`config.mk`:
```
export PLATFORM = ihp-sg13g2
export DESIGN_NAME = ball_motion_ctrl
export DESIGN_NICKNAME = d
export VERILOG_FILES = /design/src/rtl/ball_pkg.sv /design/src/rtl/ball_axis_step.sv /design/src/rtl/ball_motion_ctrl.sv
export SDC_FILE = /design/constraint.sdc
export NUM_CORES = 1
export LEC_CHECK = 0
export BUFFER_PORTS_ARGS = -buffer_cell sg13g2_buf_2
export CAP_MARGIN = 10
export CORE_MARGIN = 20
export CORE_UTILIZATION = 60
export DETAILED_ROUTE_END_ITERATION = 6
export PLACE_DENSITY = 0.83
export SYNTH_ARGS = -nofsm -noshare
export SYNTH_HDL_FRONTEND = slang
export SYNTH_SLANG_ARGS = --single-unit
```
`constraint.sdc`:
```
create_clock -name clk_25MHz -period 2.45 [get_ports clk_25MHz]
set_input_delay 0.6125 -clock clk_25MHz [delete_from_list [all_inputs] [get_ports clk_25MHz]]
set_output_delay 0.6125 -clock clk_25MHz [all_outputs]
set_load 0.02 [all_outputs]
```
`src/rtl/ball_pkg.sv`:
```
// Shared definitions for the ball motion controller.
//   ball_state_e  : frame-update FSM states
//   SCREEN_*_DEF  : default active screen size
//   VEL_W         : width of the signed per-frame velocity
//   clamp_speed() : |speed| limited to [min_s, max_s], returned as a signed velocity
package ball_pkg;

    localparam int SCREEN_W_DEF = 640;
    localparam int SCREEN_H_DEF = 480;
    localparam int VEL_W        = 6;

    typedef enum logic [1:0] {
        WAIT_FRAME = 2'd0,
        UPDATE     = 2'd1,
        RESPAWN    = 2'd2
    } ball_state_e;

    // Magnitude is formed in 11 bits so that -512 does not wrap back to itself.
    function automatic logic signed [VEL_W-1:0] clamp_speed(
        input logic signed [9:0] speed,
        input int                min_s,
        input int                max_s
    );
        logic [10:0] mag;
        if (speed[9]) begin
            mag = 11'd0 - {speed[9], speed};
        end else begin
            mag = {1'b0, speed};
        end
        if (int'(mag) < min_s) begin
            return VEL_W'(min_s);
        end else if (int'(mag) > max_s) begin
            return VEL_W'(max_s);
        end else begin
            return VEL_W'(mag);
        end
    endfunction

endpackage

```
`src/rtl/ball_axis_step.sv`:
```
// One axis of the ball's per-frame step: pos + vel, clamped to [lo, hi].
// Ports:
//   pos, vel         : current position (unsigned) and velocity (signed)
//   lo, hi           : inclusive limits, 11-bit signed
//   new_pos, new_vel : clamped position; velocity negated on a wall contact
//   under, over      : raw sum fell below lo / rose above hi
module ball_axis_step
    import ball_pkg::*;
(
    input  logic        [9:0]       pos,
    input  logic signed [VEL_W-1:0] vel,
    input  logic signed [10:0]      lo,
    input  logic signed [10:0]      hi,
    output logic        [9:0]       new_pos,
    output logic signed [VEL_W-1:0] new_vel,
    output logic                    under,
    output logic                    over
);

    logic signed [10:0] sum_s;

    // Signed step and wall clamp
    always_comb begin
        sum_s   = $signed({1'b0, pos}) + $signed({{(11-VEL_W){vel[VEL_W-1]}}, vel});
        under   = 1'b0;
        over    = 1'b0;
        new_pos = sum_s[9:0];
        new_vel = vel;
        if (sum_s < lo) begin
            under   = 1'b1;
            new_pos = lo[9:0];
            new_vel = -vel;
        end else if (sum_s > hi) begin
            over    = 1'b1;
            new_pos = hi[9:0];
            new_vel = -vel;
        end else begin
            new_pos = sum_s[9:0];
            new_vel = vel;
        end
    end

endmodule

```
`src/rtl/ball_motion_ctrl.sv`:
```
// Ball position/velocity owner: one update per video frame, wall bounces,
// hit reversal with cooldown, and miss/respawn handling.
// Ports:
//   clk_25MHz, reset (async, active-high)
//   x_pixel, y_pixel            : current scan position
//   collision_detected          : hit flag (rising edge is what counts)
//   estimated_speed             : signed hit speed, sampled at the capture edge
//   is_hit_area                 : combinational, pixel inside the visible ball
//   ball_x, ball_y, ball_visible: registered ball rectangle
//   miss_count                  : saturating miss counter
// Build option: define BALL_SPEEDUP_EN to add 1 to |vx| on every right-wall bounce.
module ball_motion_ctrl
    import ball_pkg::*;
#(
    parameter int SCREEN_W       = SCREEN_W_DEF,
    parameter int SCREEN_H       = SCREEN_H_DEF,
    parameter int BALL_SIZE      = 16,
    parameter int INIT_VX        = -2,
    parameter int INIT_VY        = 1,
    parameter int MIN_SPEED      = 1,
    parameter int MAX_SPEED      = 12,
    parameter int HIT_COOLDOWN   = 8,
    parameter int RESPAWN_FRAMES = 30
) (
    input  logic       clk_25MHz,
    input  logic       reset,
    input  logic [9:0] x_pixel,
    input  logic [9:0] y_pixel,
    input  logic       collision_detected,
    input  logic [9:0] estimated_speed,
    output logic       is_hit_area,
    output logic [9:0] ball_x,
    output logic [9:0] ball_y,
    output logic       ball_visible,
    output logic [7:0] miss_count
);

    localparam int CD_W = $clog2(HIT_COOLDOWN + 1);
    localparam int RS_W = $clog2(RESPAWN_FRAMES + 1);

    localparam logic        [9:0]       X_START  = 10'(SCREEN_W / 2 - BALL_SIZE / 2);
    localparam logic        [9:0]       Y_START  = 10'(SCREEN_H / 2 - BALL_SIZE / 2);
    localparam logic signed [VEL_W-1:0] VX_START = VEL_W'(INIT_VX);
    localparam logic signed [VEL_W-1:0] VY_START = VEL_W'(INIT_VY);
    localparam logic signed [VEL_W-1:0] MAX_V    = VEL_W'(MAX_SPEED);
    localparam logic signed [VEL_W-1:0] ONE_V    = VEL_W'(1);
    // Left limit of 1 makes "sum < lo" equal to "nx <= 0", the miss line.
    localparam logic signed [10:0]      X_LO     = 11'sd1;
    localparam logic signed [10:0]      X_HI     = 11'(SCREEN_W - BALL_SIZE);
    localparam logic signed [10:0]      Y_LO     = 11'sd0;
    localparam logic signed [10:0]      Y_HI     = 11'(SCREEN_H - BALL_SIZE);
    localparam logic        [10:0]      BALL_SZ  = 11'(BALL_SIZE);
    localparam logic        [CD_W-1:0]  CD_LOAD  = CD_W'(HIT_COOLDOWN);
    localparam logic        [RS_W-1:0]  RS_LAST  = RS_W'(RESPAWN_FRAMES - 1);

    ball_state_e             state_r, next_state_s;
    logic        [9:0]       ball_x_r, ball_y_r, x_nxt_s, y_nxt_s;
    logic signed [VEL_W-1:0] vx_r, vy_r, vx_nxt_s, vy_nxt_s;
    logic signed [VEL_W-1:0] hit_speed_r, spd_nxt_s, vx_eff_s;
    logic                    hit_pending_r, pend_nxt_s;
    logic                    ball_visible_r, vis_nxt_s;
    logic                    coll_d_r;
    logic        [CD_W-1:0]  cooldown_r, cd_nxt_s;
    logic        [RS_W-1:0]  respawn_cnt_r, rs_nxt_s;
    logic        [7:0]       miss_count_r, miss_nxt_s;
    logic                    eof_s, capture_s;
    logic        [9:0]       x_new_s, y_new_s;
    logic signed [VEL_W-1:0] x_vel_new_s, y_vel_new_s;
    logic                    x_under_s, x_over_s, y_under_s, y_over_s;

    assign eof_s    = (x_pixel == 10'(SCREEN_W - 1)) && (y_pixel == 10'(SCREEN_H - 1));
    // A pending hit replaces vx for the step it is consumed in.
    assign vx_eff_s = hit_pending_r ? hit_speed_r : vx_r;
    // No capture while a pending hit is being consumed: that hit starts the cooldown.
    assign capture_s = collision_detected && !coll_d_r && (state_r != RESPAWN)
                       && (cooldown_r == {CD_W{1'b0}})
                       && !((state_r == UPDATE) && hit_pending_r);

    ball_axis_step u_step_x (
        .pos(ball_x_r), .vel(vx_eff_s), .lo(X_LO), .hi(X_HI),
        .new_pos(x_new_s), .new_vel(x_vel_new_s), .under(x_under_s), .over(x_over_s)
    );

    ball_axis_step u_step_y (
        .pos(ball_y_r), .vel(vy_r), .lo(Y_LO), .hi(Y_HI),
        .new_pos(y_new_s), .new_vel(y_vel_new_s), .under(y_under_s), .over(y_over_s)
    );

    // Pixel-inside-visible-ball test, zero latency
    always_comb begin
        if (ball_visible_r
            && ({1'b0, x_pixel} >= {1'b0, ball_x_r}) && ({1'b0, x_pixel} < ({1'b0, ball_x_r} + BALL_SZ))
            && ({1'b0, y_pixel} >= {1'b0, ball_y_r}) && ({1'b0, y_pixel} < ({1'b0, ball_y_r} + BALL_SZ))) begin
            is_hit_area = 1'b1;
        end else begin
            is_hit_area = 1'b0;
        end
    end

    // Next-state and next-register values
    always_comb begin
        next_state_s = state_r;
        x_nxt_s      = ball_x_r;
        y_nxt_s      = ball_y_r;
        vx_nxt_s     = vx_r;
        vy_nxt_s     = vy_r;
        vis_nxt_s    = ball_visible_r;
        cd_nxt_s     = cooldown_r;
        rs_nxt_s     = respawn_cnt_r;
        miss_nxt_s   = miss_count_r;
        pend_nxt_s   = hit_pending_r;
        spd_nxt_s    = hit_speed_r;

        if (capture_s) begin
            pend_nxt_s = 1'b1;
            spd_nxt_s  = clamp_speed(estimated_speed, MIN_SPEED, MAX_SPEED);
        end else begin
            spd_nxt_s  = hit_speed_r;
        end

        case (state_r)
            WAIT_FRAME: begin
                if (eof_s) begin
                    next_state_s = UPDATE;
                end else begin
                    next_state_s = WAIT_FRAME;
                end
            end
            UPDATE: begin
                pend_nxt_s = capture_s;
                if (hit_pending_r) begin
                    cd_nxt_s = CD_LOAD;
                end else if (cooldown_r != {CD_W{1'b0}}) begin
                    cd_nxt_s = cooldown_r - {{(CD_W-1){1'b0}}, 1'b1};
                end else begin
                    cd_nxt_s = cooldown_r;
                end
                x_nxt_s = x_new_s;
                y_nxt_s = y_new_s;
                if (y_under_s || y_over_s) begin
                    vy_nxt_s = y_vel_new_s;
                end else begin
                    vy_nxt_s = vy_r;
                end
                if (x_over_s) begin
`ifdef BALL_SPEEDUP_EN
                    if (vx_eff_s >= MAX_V) begin
                        vx_nxt_s = -MAX_V;
                    end else begin
                        vx_nxt_s = -(vx_eff_s + ONE_V);
                    end
`else
                    vx_nxt_s = x_vel_new_s;
`endif
                end else begin
                    vx_nxt_s = x_vel_new_s;
                end
                // A hit makes vx_eff positive, so a hit always beats the left-edge miss.
                if (x_under_s && vx_eff_s[VEL_W-1]) begin
                    miss_nxt_s   = (miss_count_r == 8'hFF) ? 8'hFF : (miss_count_r + 8'd1);
                    vis_nxt_s    = 1'b0;
                    rs_nxt_s     = {RS_W{1'b0}};
                    pend_nxt_s   = 1'b0;
                    next_state_s = RESPAWN;
                end else begin
                    next_state_s = WAIT_FRAME;
                end
            end
            RESPAWN: begin
                if (eof_s) begin
                    if (respawn_cnt_r == RS_LAST) begin
                        x_nxt_s      = X_START;
                        y_nxt_s      = Y_START;
                        vx_nxt_s     = VX_START;
                        vy_nxt_s     = VY_START;
                        vis_nxt_s    = 1'b1;
                        rs_nxt_s     = {RS_W{1'b0}};
                        next_state_s = WAIT_FRAME;
                    end else begin
                        rs_nxt_s     = respawn_cnt_r + {{(RS_W-1){1'b0}}, 1'b1};
                        next_state_s = RESPAWN;
                    end
                end else begin
                    next_state_s = RESPAWN;
                end
            end
            default: begin
                next_state_s = WAIT_FRAME;
            end
        endcase
    end

    // FSM state register
    always_ff @(posedge clk_25MHz or posedge reset) begin
        if (reset) begin
            state_r <= WAIT_FRAME;
        end else begin
            state_r <= next_state_s;
        end
    end

    // Ball datapath registers
    always_ff @(posedge clk_25MHz or posedge reset) begin
        if (reset) begin
            ball_x_r       <= X_START;
            ball_y_r       <= Y_START;
            vx_r           <= VX_START;
            vy_r           <= VY_START;
            ball_visible_r <= 1'b1;
            miss_count_r   <= 8'd0;
            hit_pending_r  <= 1'b0;
            hit_speed_r    <= {VEL_W{1'b0}};
            cooldown_r     <= {CD_W{1'b0}};
            respawn_cnt_r  <= {RS_W{1'b0}};
            coll_d_r       <= 1'b0;
        end else begin
            ball_x_r       <= x_nxt_s;
            ball_y_r       <= y_nxt_s;
            vx_r           <= vx_nxt_s;
            vy_r           <= vy_nxt_s;
            ball_visible_r <= vis_nxt_s;
            miss_count_r   <= miss_nxt_s;
            hit_pending_r  <= pend_nxt_s;
            hit_speed_r    <= spd_nxt_s;
            cooldown_r     <= cd_nxt_s;
            respawn_cnt_r  <= rs_nxt_s;
            coll_d_r       <= collision_detected;
        end
    end

    assign ball_x       = ball_x_r;
    assign ball_y       = ball_y_r;
    assign ball_visible = ball_visible_r;
    assign miss_count   = miss_count_r;

endmodule

```
After elaboration in Yosys (flattened, before gate mapping) --
Cells that the tools add are included. Widths: inputs -> output; s select.
Storage, ports and cells: register bits 60, input port bits 33, output and inout port bits 30, word-level logic and storage cells 120
Cells by class: add/sub/neg operators 10, order comparisons 10, equality and inequality tests 12, mux-type cells 50, reduce and logical (&&, ||, !) cells 26
Operator list (number):
- $mux 10 | 8
- $mux 6 | 12
- $pmux 10 s2 | 2
- $pmux 6 s2 | 2
- $add 10x5->11 const B | 2
- $add 11x6->11 | 2
- $lt 10x11->1 | 2
- $lt 11x1->1 const B | 2
- $mux 11 | 2
- $ge 10x10->1 | 2
- $mux 5 | 3
- $mux 1 | 12
- $neg 6->6 | 2
- $gt 11x10->1 const B | 1
- $gt 11x11->1 const B | 1
- $gt 11x4->1 const B | 1
- $logic_and 1x1->1 | 11
- $lt 11x2->1 const B | 1
- $sub 1x10->11 const A | 1
- $eq 10x10->1 const B | 1
- $eq 10x9->1 const B | 1
- $pmux 5 s2 | 1
- $add 8x1->8 const B | 1
- $eq 8x8->1 const B | 1
- 23 further kinds | 34

Logic depth before layout (Yosys ltp) --
Gate-level depths: netlist of run 1.
depth after elaboration 9, gate-level depth with buffers 16, gate-level depth less buffers 11

Hierarchy --
Synthesis of run 1 repeated with hierarchy kept, for this count alone.
Unflattened totals: cell total of the unflattened synthesis 978, area, all modules 11812.6 um^2
Modules (own cells, without submodules):
- ball_motion_ctrl | instances 1, cells each 456, area each 6511.6 um^2, sequential area each 2841.4 um^2
- ball_axis_step | instances 2, cells each 261, area each 2650.5 um^2, sequential area each 0.0 um^2

Worst setup path after synthesis of run 1 --
OpenSTA, ideal clock, no wires.
path type input to output, start input port y_pixel[0], end output port is_hit_area, arrival 1.833 ns, required time 1.837 ns, path slack 0.004 ns, cell stages on the path 11, buffers on the path 0, cell sequence nor2b_1 > a221oi_1 > nor3_1 > o21ai_1 > and2_1 > nor4_1 > nor4_1 > or2_1 > o21ai_1 > nand4_1 > a221oi_1
Between the ends: longest elaborated chain between the ends 4, elaborated cells on any way between the ends 5, those cells by class order compare (2); mux (1); reduce/logical (2)
RTL lines:
- start, declared | line ball_motion_ctrl.sv:28 | input logic [9:0] y_pixel,
- $ge 10x10->1 | line ball_motion_ctrl.sv:93 | && ({1'b0, y_pixel} >= {1'b0, ball_y_r}) && ({1'b0, y_pixel} < ({1'b0, ball_y_r} + BALL_SZ))) begin
- $logic_and 1x1->1 | line ball_motion_ctrl.sv:93
- $logic_and 1x1->1 (*) | line ball_motion_ctrl.sv:93
- $mux 1 (*) | line ball_motion_ctrl.sv:91 | if (ball_visible_r
- end, declared | line ball_motion_ctrl.sv:31 | output logic is_hit_area,
Mark *: on every way between the ends. The rest lies on a longest branch, timed or not.

Worst setup path after layout of run 1 --
start input port y_pixel[1], end output port is_hit_area
The elaborated chain is that of the path after synthesis.

==> metrics.yaml, run 1 <==
status:
  outcome: "complete, but fails checks"
  violations: "max-fanout violations, negative setup slack"
routing:
  route.detailed.drc: 0
  routed_wl_mm: 19.13
  first_iter_violations: 325
  viasPerCell: 6.727
  wire_per_inst_um: 23.39
  final_antenna_net_count: 0
  vias: 5503
  first_pass_iters: 4
power:
  clockPowerShare: 0.380
  combPwrFrac: 0.042
  p_sw_frac: 0.1618
  cellPowerDensity_nw_per_um2: 203.7
  seqPwrFrac: 0.578
  p_switching_mw: 0.3333
  p_leak_nw: 308.9
  power.internal_mw: 1.727
  total_power_mw: 2.061
  vdd_drop_max_mv: 5.385
timing:
  fin_setup_tns_ns: -0.1990
  fin_crit_ns: 2.649
  fmax_mhz: 377.5
  finalSetupViolCount: 1
  slew-limit-headroom: 0.8828
  fin_ws_ns: -0.1990
  fin_worst_skew_ns: 0.005550
  worst_pin_slew_ns: 0.2938
  rsz0062_at_grt: "true"
  fanout_violations: 1
  hold_viol_final: 0
  min_period_over_period: 1.081
  slew_viol_final: 0
synthesis:
  ys_top_cells_by_count: "91 x o21ai_1, 69 x nand2_1, 57 x dfrbpq_1"
  syn_nets: 722
  synth_largest_area_cell: "dfrbpq_1"
  syn_inst: 689
  syn-cell-area_sq_um: 8736
  syn_avg_cell_area_sq_um: 12.68
  synth_top_area_frac: 0.3196
  ys_ff_latch: 57
  synthTopCellsByArea: "dfrbpq_1 32%, o21ai_1 9.5%, nand2_1 5.7%"
  yosysSeqAreaShare: 0.3196
  synth_cell_type_count: 34
  synth.most_common_cell: "o21ai_1"
  synth_ff_type: "dfrbpq_1"
  yosys_warnings: 1
floorplanning:
  rows: 31
  nWellTaps: 0
  ios: 63
  die_h_um: 160.7
  die_x_um: 160.7
  start_util: 0.6188
  core_sq_um: 14120
  fp.dieArea_sq_um: 25810
layout:
  nNetsFinal: 846
  drive_gt1_frac: 0.1381
  num_antenna_cells: 0
  finalNonFillerCells: 818
  area_growth_pct: 15.80
  fill_cells: 705
clock_tree:
  htree_levels: 4
  clock_latency_ns: 0.33
  cts_num_sinks: 57
  clk_pin_slew_ns: 0.03
  cts_tree: "built"
  root_buffer: "buf_4"
  cts_hold_buf: 0
  clockBufferDepth: 2
  cts_made_buffers: 17
setup_path:
  endpoint_kind: "primary output"
  critical-path-max-stage-delay_ns: 0.24
  crit_type: "input pin to primary output"
  cp_cell_sequence: "buf_16 > nand2b_1 > a221oi_1 > buf_1 > o21ai_1 > nand2b_1 > and2_2 > nor4_2 > nor4_2 > a21oi_1 > or3_1 > nand4_1 > a221oi_1 > buf_2"
  worstReg2RegStart: "hit_pending_r"
  cp_slowest_cell: "a221oi_1"
  startpoint: "y_pixel[1]"
  required_ns: 1.84
  r2r_cells: 15
  start_kind: "input pin"
  worst-path-max-fanout: 3
  critical_path_arrival_ns: 2.04
min_path:
  holdPathStages: 1
  hp-start: "state_r[1]"
  hold_path.class: "flop to flop"
global_routing:
  antenna_found_initial: 0
  grt_max_degree: 17
  grt_pass1_vias: 5091
  gr-total-overflow: 0
  grt_pass1_wl_mm: 31.28
  grt_usage: 0.1016
place:
  port_buffers: 61
  place_inst: 772
  place.gp.congestion: 0.5385
  dp_hpwl_mm: 14.81
run:
  maxCapViolCount: 0
==> cell type report <==
class                      instances  area [sq um]  area share
tie                                1         7.258   0.0007174
timing repair buffer             162          1421      0.1404
sequential                        57          2798      0.2765
multi-input combinational        527          5204      0.5143
clock inverter                     7         38.10    0.003766
clock buffer                      17         391.9     0.03874
inverter                          47         257.6     0.02547
==> what timing repair did <==
| action | in CTS | in global routing |
|---|---|---|
| setup buffers | 2 | 20 |
| gates resized for setup | 8 | 19 |
| gates cloned | 0 | 0 |
| endpoints found under the setup margin | 10 | 31 |
| pin swaps | 5 | 24 |
==> per-stage QoR <==
step / hold WS, ns / cell area (sq um) / util / setup slack (ns)
after global routing: 0.3017 / 10120 / 0.7166 / -0.2970
final: 0.2882 / 10120 / 0.7166 / -0.1990
after floorplan: 0.2580 / 8736 / - / 0.004450
after detailed placement: 0.2779 / 9348 / 0.6621 / -0.2755
after global placement: 0.2686 / 9348 / 0.6621 / -0.1465
after CTS: 0.2862 / 9867 / 0.6989 / -0.1825
==> power by group through the flow <==
stage / sequential [mW] / combinational (mW) / clock, mW
floorplan: 1.20 / 0.0424 / 0
global placement: 1.20 / 0.0770 / 0
detailed placement: 1.20 / 0.0810 / 0
CTS: 1.19 / 0.0850 / 0.790
global route: 1.19 / 0.0939 / 0.835
finish: 1.19 / 0.0866 / 0.782
==> cell families after synthesis <==
| kind of cell | after synthesis | share of synthesized area |
|---|---|---|
| multiplexers | 13 | 0.02721 |
| AND/OR/NAND/NOR | 301 | 0.3055 |
| buffers and inverters | 104 | 0.09118 |
| other | 1 | 0.0008308 |
| flip-flops | 57 | 0.3196 |
| XOR/XNOR | 24 | 0.03988 |
| AO/OA/AOI/OAI | 189 | 0.2157 |
==> cell usage in the layout (no fill, tap or decap), types with 20 or more instances in the layout <==
| cell | instances |
|---|---|
| o21ai_1 | 91 |
| buf_1 | 85 |
| buf_2 | 70 |
| nand2_1 | 68 |
| dfrbpq_1 | 54 |
| inv_1 | 53 |
| a21oi_1 | 52 |
| nor2_1 | 48 |
| nand3_1 | 35 |
| nor3_1 | 26 |
| nand2b_1 | 21 |
| nand4_1 | 21 |
| buf_8 | 20 |
==> metal layers <==
layer / vias up / global-route usage / wire length (um)
Metal1: 2692 / - / -
Metal2: 2548 / 0.2794 / 10100
Metal3: 263 / 0.1421 / 7860
Metal4: 0 / 0.002110 / 1176
Metal5: - / 0 / 0
==> worst paths after layout <==
path / end / slack (ns)
max: is_hit_area / -0.20
min: state_r[0] / 0.29
max reg2reg: miss_count[6] / 0.03
min reg2reg: state_r[0] / 0.29
max in group asynchronous: hit_speed_r[3] / 1.31
min in group asynchronous: miss_count[3] / 0.63
==> worst max-delay path, delay by kind of cell <==
kind                   cells  cell delay, ns
buffers and inverters      3            0.30
AO/OA/AOI/OAI              4            0.48
AND/OR/NAND/NOR            7            0.65
==> registers in the layout, indices dropped and copies added, names as in the netlist <==
signal	cells
ball_x	10
ball_y	9
miss_count	8
vx_r	6
vy_r	6
respawn_cnt_r	5
cooldown_r	4
hit_speed_r	4
state_r	2
ball_visible	1
coll_d_r	1
hit_pending_r	1
Power figures use the tool's default switching activity.
==> run 2: changes to the inputs <==
CTS_BUF_LIST = sg13g2_buf_8 sg13g2_buf_16   (was not set)
PLACE_DENSITY = 0.8   (was 0.83)
SYNTH_HIERARCHICAL = 1   (was not set)
==> run 2 against run 1 <==
  * The flow still finishes with violations (max-fanout violations, negative setup slack)
  * First-iteration DRC count rose by 94%
  * Setup slack worse by 0.20 ns
  * Worst hold slack improved by 0.012 ns
  * Count of clock-buffer cells in the layout unchanged
  * Non-clock buffer count is 138 higher
  * Register-to-register slack worse by 0.43 ns
  * Synthesized area is 35% higher
  * Global-route usage up 1.6 points
  * Clock power grew 74%
  * Clock skew decreased by 0.00067 ns
  * Critical path type is now flop to flop
  * Largest power group is now the clock network
  * Critical path depth increased by 4
  * Critical endpoint is now respawn_cnt_r[2]
==> metrics.yaml, run 2 <==
layout:
  area_growth_pct: 34.49
  multi_input_area_sq_um: 8248  # +59%
  nNetsFinal: 1401  # +66%
  final_cell_mix: "182 x buf_1, 107 x tielo, 96 x buf_2"
  num_antenna_cells: 0  # unchanged
  seq_area_sq_um: 2849  # +1.8%
  finalNonFillerCells: 1372  # +68%
  final_util: 0.8353  # +0.1187
  final_common_cell: "buf_1"
  fill_cells: 751  # +6.5%
  drive_gt1_frac: 0.1589  # +0.02075
timing:
  rsz0062_at_grt: "true"
  hold_viol_final: 0  # unchanged
  slew-limit-headroom: 0.7687  # -0.1141
  min_period_over_period: 1.162  # +0.08037
  worst_pin_slew_ns: 0.5799  # +0.2861 ns
  slew_viol_final: 0  # unchanged
  fin_crit_ns: 2.846  # +0.1969 ns
  fin_ws_ns: -0.3959  # -0.1969 ns
  fanout_violations: 1  # unchanged
  fin_setup_tns_ns: -8.892  # -8.693 ns
  finalSetupViolCount: 32  # +31
  fmax_mhz: 351.4  # -6.9%
  fin_worst_skew_ns: 0.004882  # -0.0006677 ns
routing:
  routed_wl_mm: 31.17  # +63%
  viasPerCell: 6.223  # -7.5%
  first_pass_iters: 5  # +1
  vias: 8538  # +55%
  route.detailed.drc: 0  # unchanged
  wire_per_inst_um: 22.72  # -2.9%
  final_antenna_net_count: 0  # unchanged
  first_iter_violations: 632  # +94%
setup_path:
  cp_slowest_cell: "or4_1"
  r2r-end: "respawn_cnt_r[2]"
  worstReg2RegStart: "hit_pending_r"
  crit_buf_inv: 4  # +1
  critical-path-max-stage-delay_ns: 0.23  # about the same
  worst-path-max-fanout: 5  # +2
  cpMostUsedCell: "o21ai_1"
  crit_family: "compound AO/OA/AOI/OAI gates"
  critical_path_arrival_ns: 2.98  # +0.94 ns
  endpoint_kind: "flop"
  cp_cell_sequence: "buf_8 > o21ai_1 > a22oi_1 > o21ai_1 > a21o_2 > and4_1 > o21ai_1 > buf_1 > nand3_1 > a221oi_1 > or4_1 > a22oi_1 > nand3_1 > buf_4 > and2_2 > nor3_2 > inv_1 > o21ai_1"
  required_ns: 2.59  # +0.75 ns
  crit_type: "flop to flop"
  start_kind: "flop"
  r2r_slack_ns: -0.40  # -0.43 ns
  r2r_cells: 18  # +3
clock_tree:
  clock_latency_ns: 0.29  # -0.04 ns
  cts_tree: "built"
  htree_levels: 4  # unchanged
  root_buffer: "buf_8"
  cts_num_sinks: 58  # +1.8%
  clk_pin_slew_ns: 0.03  # about the same
  clockBufferDepth: 2  # unchanged
  cts_made_buffers: 17  # unchanged
global_routing:
  grt_pass1_wl_mm: 46.75  # +49%
  antenna_found_initial: 0  # unchanged
  gr-total-overflow: 0  # unchanged
  grt_max_degree: 17  # unchanged
  grt_usage: 0.1172  # +0.01560
  grt_pass1_vias: 7850  # +54%
place:
  place_inst: 1294  # +68%
  dp_worst_setup_slack_ns: -0.1996  # +0.07591 ns
  place.gp.congestion: 0.5281  # -1.9%
  port_buffers: 62  # +1.6%
  dp_hpwl_mm: 21.96  # +48%
synthesis:
  syn-cell-area_sq_um: 11810  # +35%
  syn_avg_cell_area_sq_um: 12.08  # -4.7%
  syn_inst: 977  # +42%
  yosys_warnings: 5  # +4
min_path:
  holdPathStages: 2  # +1
  hp-start: "vx_r[0]"
  whs_endpoint: "vx_r[0]"
  hold_path.class: "flop to flop"
floorplanning:
  rows: 36  # +16%
  die_h_um: 180.3  # +12%
  fp.dieArea_sq_um: 32500  # +26%
  start_util: 0.6211  # +0.002319
  ios: 63  # unchanged
  die_x_um: 180.3  # +12%
  nWellTaps: 0  # unchanged
  core_sq_um: 19010  # +35%
power:
  cellPowerDensity_nw_per_um2: 209.8  # +3.0%
  total_power_mw: 3.331  # +62%
  p_leak_nw: 311.1  # +0.72%
  vdd_drop_max_mv: 8.881  # +65%
status:
  violations: "max-fanout violations, negative setup slack"
  outcome: "complete, but fails checks"
run:
  maxCapViolCount: 0  # unchanged
==> run 2: layout make-up <==
type | count | share of cell area
clock buffers | 17 | 0.04719
clock inverters | 6 | 0.002057
inverters | 76 | 0.02628
multi-input cells | 785 | 0.5195
flip-flops and latches | 58 | 0.1794
tie cells | 130 | 0.05942
repair buffers | 300 | 0.1662
==> run 2: where the power goes <==
part / switching [mW] / internal [mW] / total, mW
Clock: 0.379 / 0.982 / 1.36
Sequential: 0.00817 / 1.29 / 1.30
Combinational: 0.377 / 0.296 / 0.674
==> run 2: worst max path at each step <==
stage,from,end,depth (start not counted)
2_1_floorplan,hit_pending_r,respawn_cnt_r[3],21
3_3_place_gp,hit_pending_r,miss_count[3],19
3_5_place_dp,hit_pending_r,vx_r[5],18
4_1_cts,hit_pending_r,miss_count[2],18
5_1_grt,hit_pending_r,respawn_cnt_r[2],18
6_report,hit_pending_r,respawn_cnt_r[2],18
==> run 2: what timing repair did <==
item,CTS,global route
resized for setup,37,76
setup buffers,26,31
gates cloned,0,0
setup endpoints to repair,31,48
hold buffers,0,0
pin swaps,35,52
==> run 2: tightest hold or removal path, cell delays in order (launching register included) <==
cell and delay (ns):
dfrbpq_1 0.18, nand2_1 0.04, nand2_1 0.04
==> run 2: per-stage QoR <==
step                hold slack, ns  area, sq um
floorplan                   0.2600        12860
global placement            0.2776        14110
detailed placement          0.2829        14110
CTS                         0.2969        15250
global route                0.3176        15880
finish                      0.3001        15880
==> run 2: routing by layer <==
layer / routed length [um] / track usage
Metal2: 15180 / 0.2850
Metal3: 13750 / 0.1921
Metal4: 2204 / 0.002332
Metal5: 37 / 0
==> run 3: changes to the inputs <==
PLACE_DENSITY = 0.88   (was 0.8)
SETUP_SLACK_MARGIN = 0.15   (was not set)
==> run 3 against run 2 <==
  * Via count is 29% higher
  * Clock power is 6% higher
  * Wire length is 58% higher
  * The flow still finishes with violations (max-fanout violations, negative setup slack)
  * Core utilization is 4.4 points higher
  * Critical path depth is 2 higher
  * Critical path type unchanged
==> metrics.yaml, run 3 (synthesis results as in run 2) <==
timing:
  rsz0062_at_grt: "true"
  fin_worst_skew_ns: 0.01862  # +0.01373 ns
  fin_setup_tns_ns: -24.24  # -15.35 ns
  slew-limit-headroom: 0.8392  # +0.07046
  whs_ns: 0.3203  # +0.02021 ns
  fmax_mhz: 305.7  # -13%
  finalSetupViolCount: 47  # +47%
  fanout_violations: 1  # unchanged
  min_period_over_period: 1.335  # +0.1738
  slew_viol_final: 0  # unchanged
  worst_pin_slew_ns: 0.4033  # -0.1767 ns
  fin_ws_ns: -0.8216  # -0.4257 ns
  hold_viol_final: 0  # unchanged
  fin_crit_ns: 3.272  # +0.4257 ns
floorplanning:
  ios: 63  # unchanged
  start_util: 0.6211  # unchanged
  nWellTaps: 0  # unchanged
  die_h_um: 180.3  # unchanged
  rows: 36  # unchanged
  core_sq_um: 19010  # unchanged
  fp.dieArea_sq_um: 32500  # unchanged
  die_x_um: 180.3  # unchanged
layout:
  layout.cell_area.non_filler_sq_um: 16710  # +5.3%
  num_antenna_cells: 0  # unchanged
  area_growth_pct: 41.57
  final_common_cell: "buf_1"
  fill_cells: 533  # -29%
  nNetsFinal: 1438  # +2.6%
  drive_gt1_frac: 0.1938  # +0.03486
  final_cell_mix: "202 x buf_1, 107 x tielo, 103 x buf_2"
setup_path:
  required_ns: 2.61  # +0.02 ns
  r2r_slack_ns: -0.82  # -0.43 ns
  cpMostUsedCell: "buf_1"
  worstReg2RegStart: "hit_pending_r"
  crit_buf_inv: 5  # +1
  critical-path-max-stage-delay_ns: 0.29  # +0.06 ns
  start_kind: "flop"
  worst-path-max-fanout: 6  # +1
  cp_cell_sequence: "o21ai_1 > a22oi_1 > buf_1 > a21oi_2 > buf_2 > nand2_2 > a221oi_1 > a221oi_1 > buf_1 > nand3b_1 > nand3_1 > or4_1 > a22oi_1 > nand3_1 > buf_2 > and2_2 > nor3_2 > buf_1 > nand2_1 > o21ai_1"
  r2r-end: "respawn_cnt_r[3]"
  cp_slowest_cell: "o21ai_1"
  endpoint_kind: "flop"
  crit_family: "compound AO/OA/AOI/OAI gates"
  r2r_cells: 20  # +2
  crit_type: "flop to flop"
  cp.depth: 20  # +2
  critical_path_arrival_ns: 3.43  # +0.45 ns
global_routing:
  grt_max_degree: 17  # unchanged
  gr-total-overflow: 0  # unchanged
  grt_pass1_vias: 8656  # +10%
  grt_pass1_wl_mm: 58.05  # +24%
  grt_usage: 0.1514  # +0.03415
  antenna_found_initial: 0  # unchanged
power:
  total_power_mw: 3.607  # +8.3%
  cellPowerDensity_nw_per_um2: 215.8  # +2.9%
  vdd_drop_max_mv: 5.841  # -34%
  p_leak_nw: 307.2  # -1.3%
clock_tree:
  cts_hold_buf: 0  # unchanged
  cts_tree: "built"
  root_buffer: "buf_8"
  clk_pin_slew_ns: 0.03  # about the same
  clock_latency_ns: 0.31  # +0.02 ns
  clockBufferDepth: 2  # unchanged
  htree_levels: 4  # unchanged
  cts_made_buffers: 17  # unchanged
  cts_num_sinks: 58  # unchanged
min_path:
  holdPathStages: 2  # unchanged
  hold_path.class: "flop to flop"
  whs_endpoint: "vx_r[0]"
  hp-start: "vx_r[0]"
routing:
  first_pass_iters: 7  # +2
  routed_wl_mm: 49.17  # +58%
  final_antenna_net_count: 0  # unchanged
  wire_per_inst_um: 34.89  # +54%
  viasPerCell: 7.802  # +25%
  vias: 10990  # +29%
  route.detailed.drc: 0  # unchanged
  first_iter_violations: 1557  # +150%
run:
  maxCapViolCount: 0  # unchanged
place:
  placed_cell_area_sq_um: 14060  # -0.36%
  place.gp.congestion: 0.5467  # +3.5%
  port_buffers: 62  # unchanged
  dp_hpwl_mm: 22.04  # +0.38%
  dp_worst_setup_slack_ns: -0.1779  # +0.02171 ns
status:
  violations: "max-fanout violations, negative setup slack"
  outcome: "complete, but fails checks"
run 3: cell count changes in the layout (fill, tap and decap cells not counted), moves of 6 or more:
cell	previous run	this run
nor3_2	14	22
nor4_1	24	18
nor4_2	12	18
buf_16	16	23
nor3_1	35	27
buf_8	15	21
nand2_2	8	15
buf_2	96	103
buf_1	182	202
nand2_1	86	79
run 3: layer usage:
layer   track usage  vias to the layer above  wire, um
Metal1            -                     4286         -
Metal2       0.3852                     4868     17560
Metal3       0.2054                     1708     18310
Metal4      0.04143                      131     12730
Metal5    0.0002134                        -       565
run 3: area by class of cell:
class	count	area, sq um	area share
clock buffers	17	749.3	0.04483
clock inverters	6	32.66	0.001954
inverters	76	426.4	0.02551
multi-input cells	785	8446	0.5053
flip-flops and latches	58	2854	0.1708
tie cells	130	943.5	0.05645
repair buffers	337	3262	0.1952
run 3: stage by stage:
step                cells  utilization
finish               1409       0.8793
global placement     1280       0.7398
detailed placement   1280       0.7398
floorplan            1105            -
CTS                  1346       0.8220
global route         1409       0.8793
run 3: worst max-delay path by stage:
stage	start	to	slack, ns
final	hit_pending_r	respawn_cnt_r[3]	-0.82
after detailed placement	hit_pending_r	miss_count[6]	-0.18
after global placement	hit_pending_r	vx_r[4]	-0.02
after floorplan	hit_pending_r	respawn_cnt_r[3]	-0.28
after CTS	hit_pending_r	miss_count[6]	-0.16
after global routing	hit_pending_r	miss_count[4]	-0.87
run 3: power breakdown:
group / total [mW] / switching (mW) / internal [mW]
Combinational: 0.867 / 0.496 / 0.370
Sequential: 1.30 / 0.0148 / 1.29
Clock: 1.44 / 0.454 / 0.984
Total: 3.61 / 0.964 / 2.64
run 3: timing repair:
item | CTS | global route
pin swaps | 65 | 80
setup buffers | 43 | 63
resized for setup | 80 | 104
gates cloned | 0 | 0
endpoints found under the setup margin | 48 | 48
run 3: worst reg2reg max path, stage by stage (launching register included):
cell	delay [ns]
dfrbpq_2	0.23
o21ai_1	0.29
a22oi_1	0.20
buf_1	0.12
a21oi_2	0.11
buf_2	0.12
nand2_2	0.07
a221oi_1	0.18
a221oi_1	0.21
buf_1	0.14
nand3b_1	0.06
nand3_1	0.11
or4_1	0.27
a22oi_1	0.15
nand3_1	0.14
buf_2	0.13
and2_2	0.11
nor3_2	0.14
buf_1	0.13
nand2_1	0.09
o21ai_1	0.12
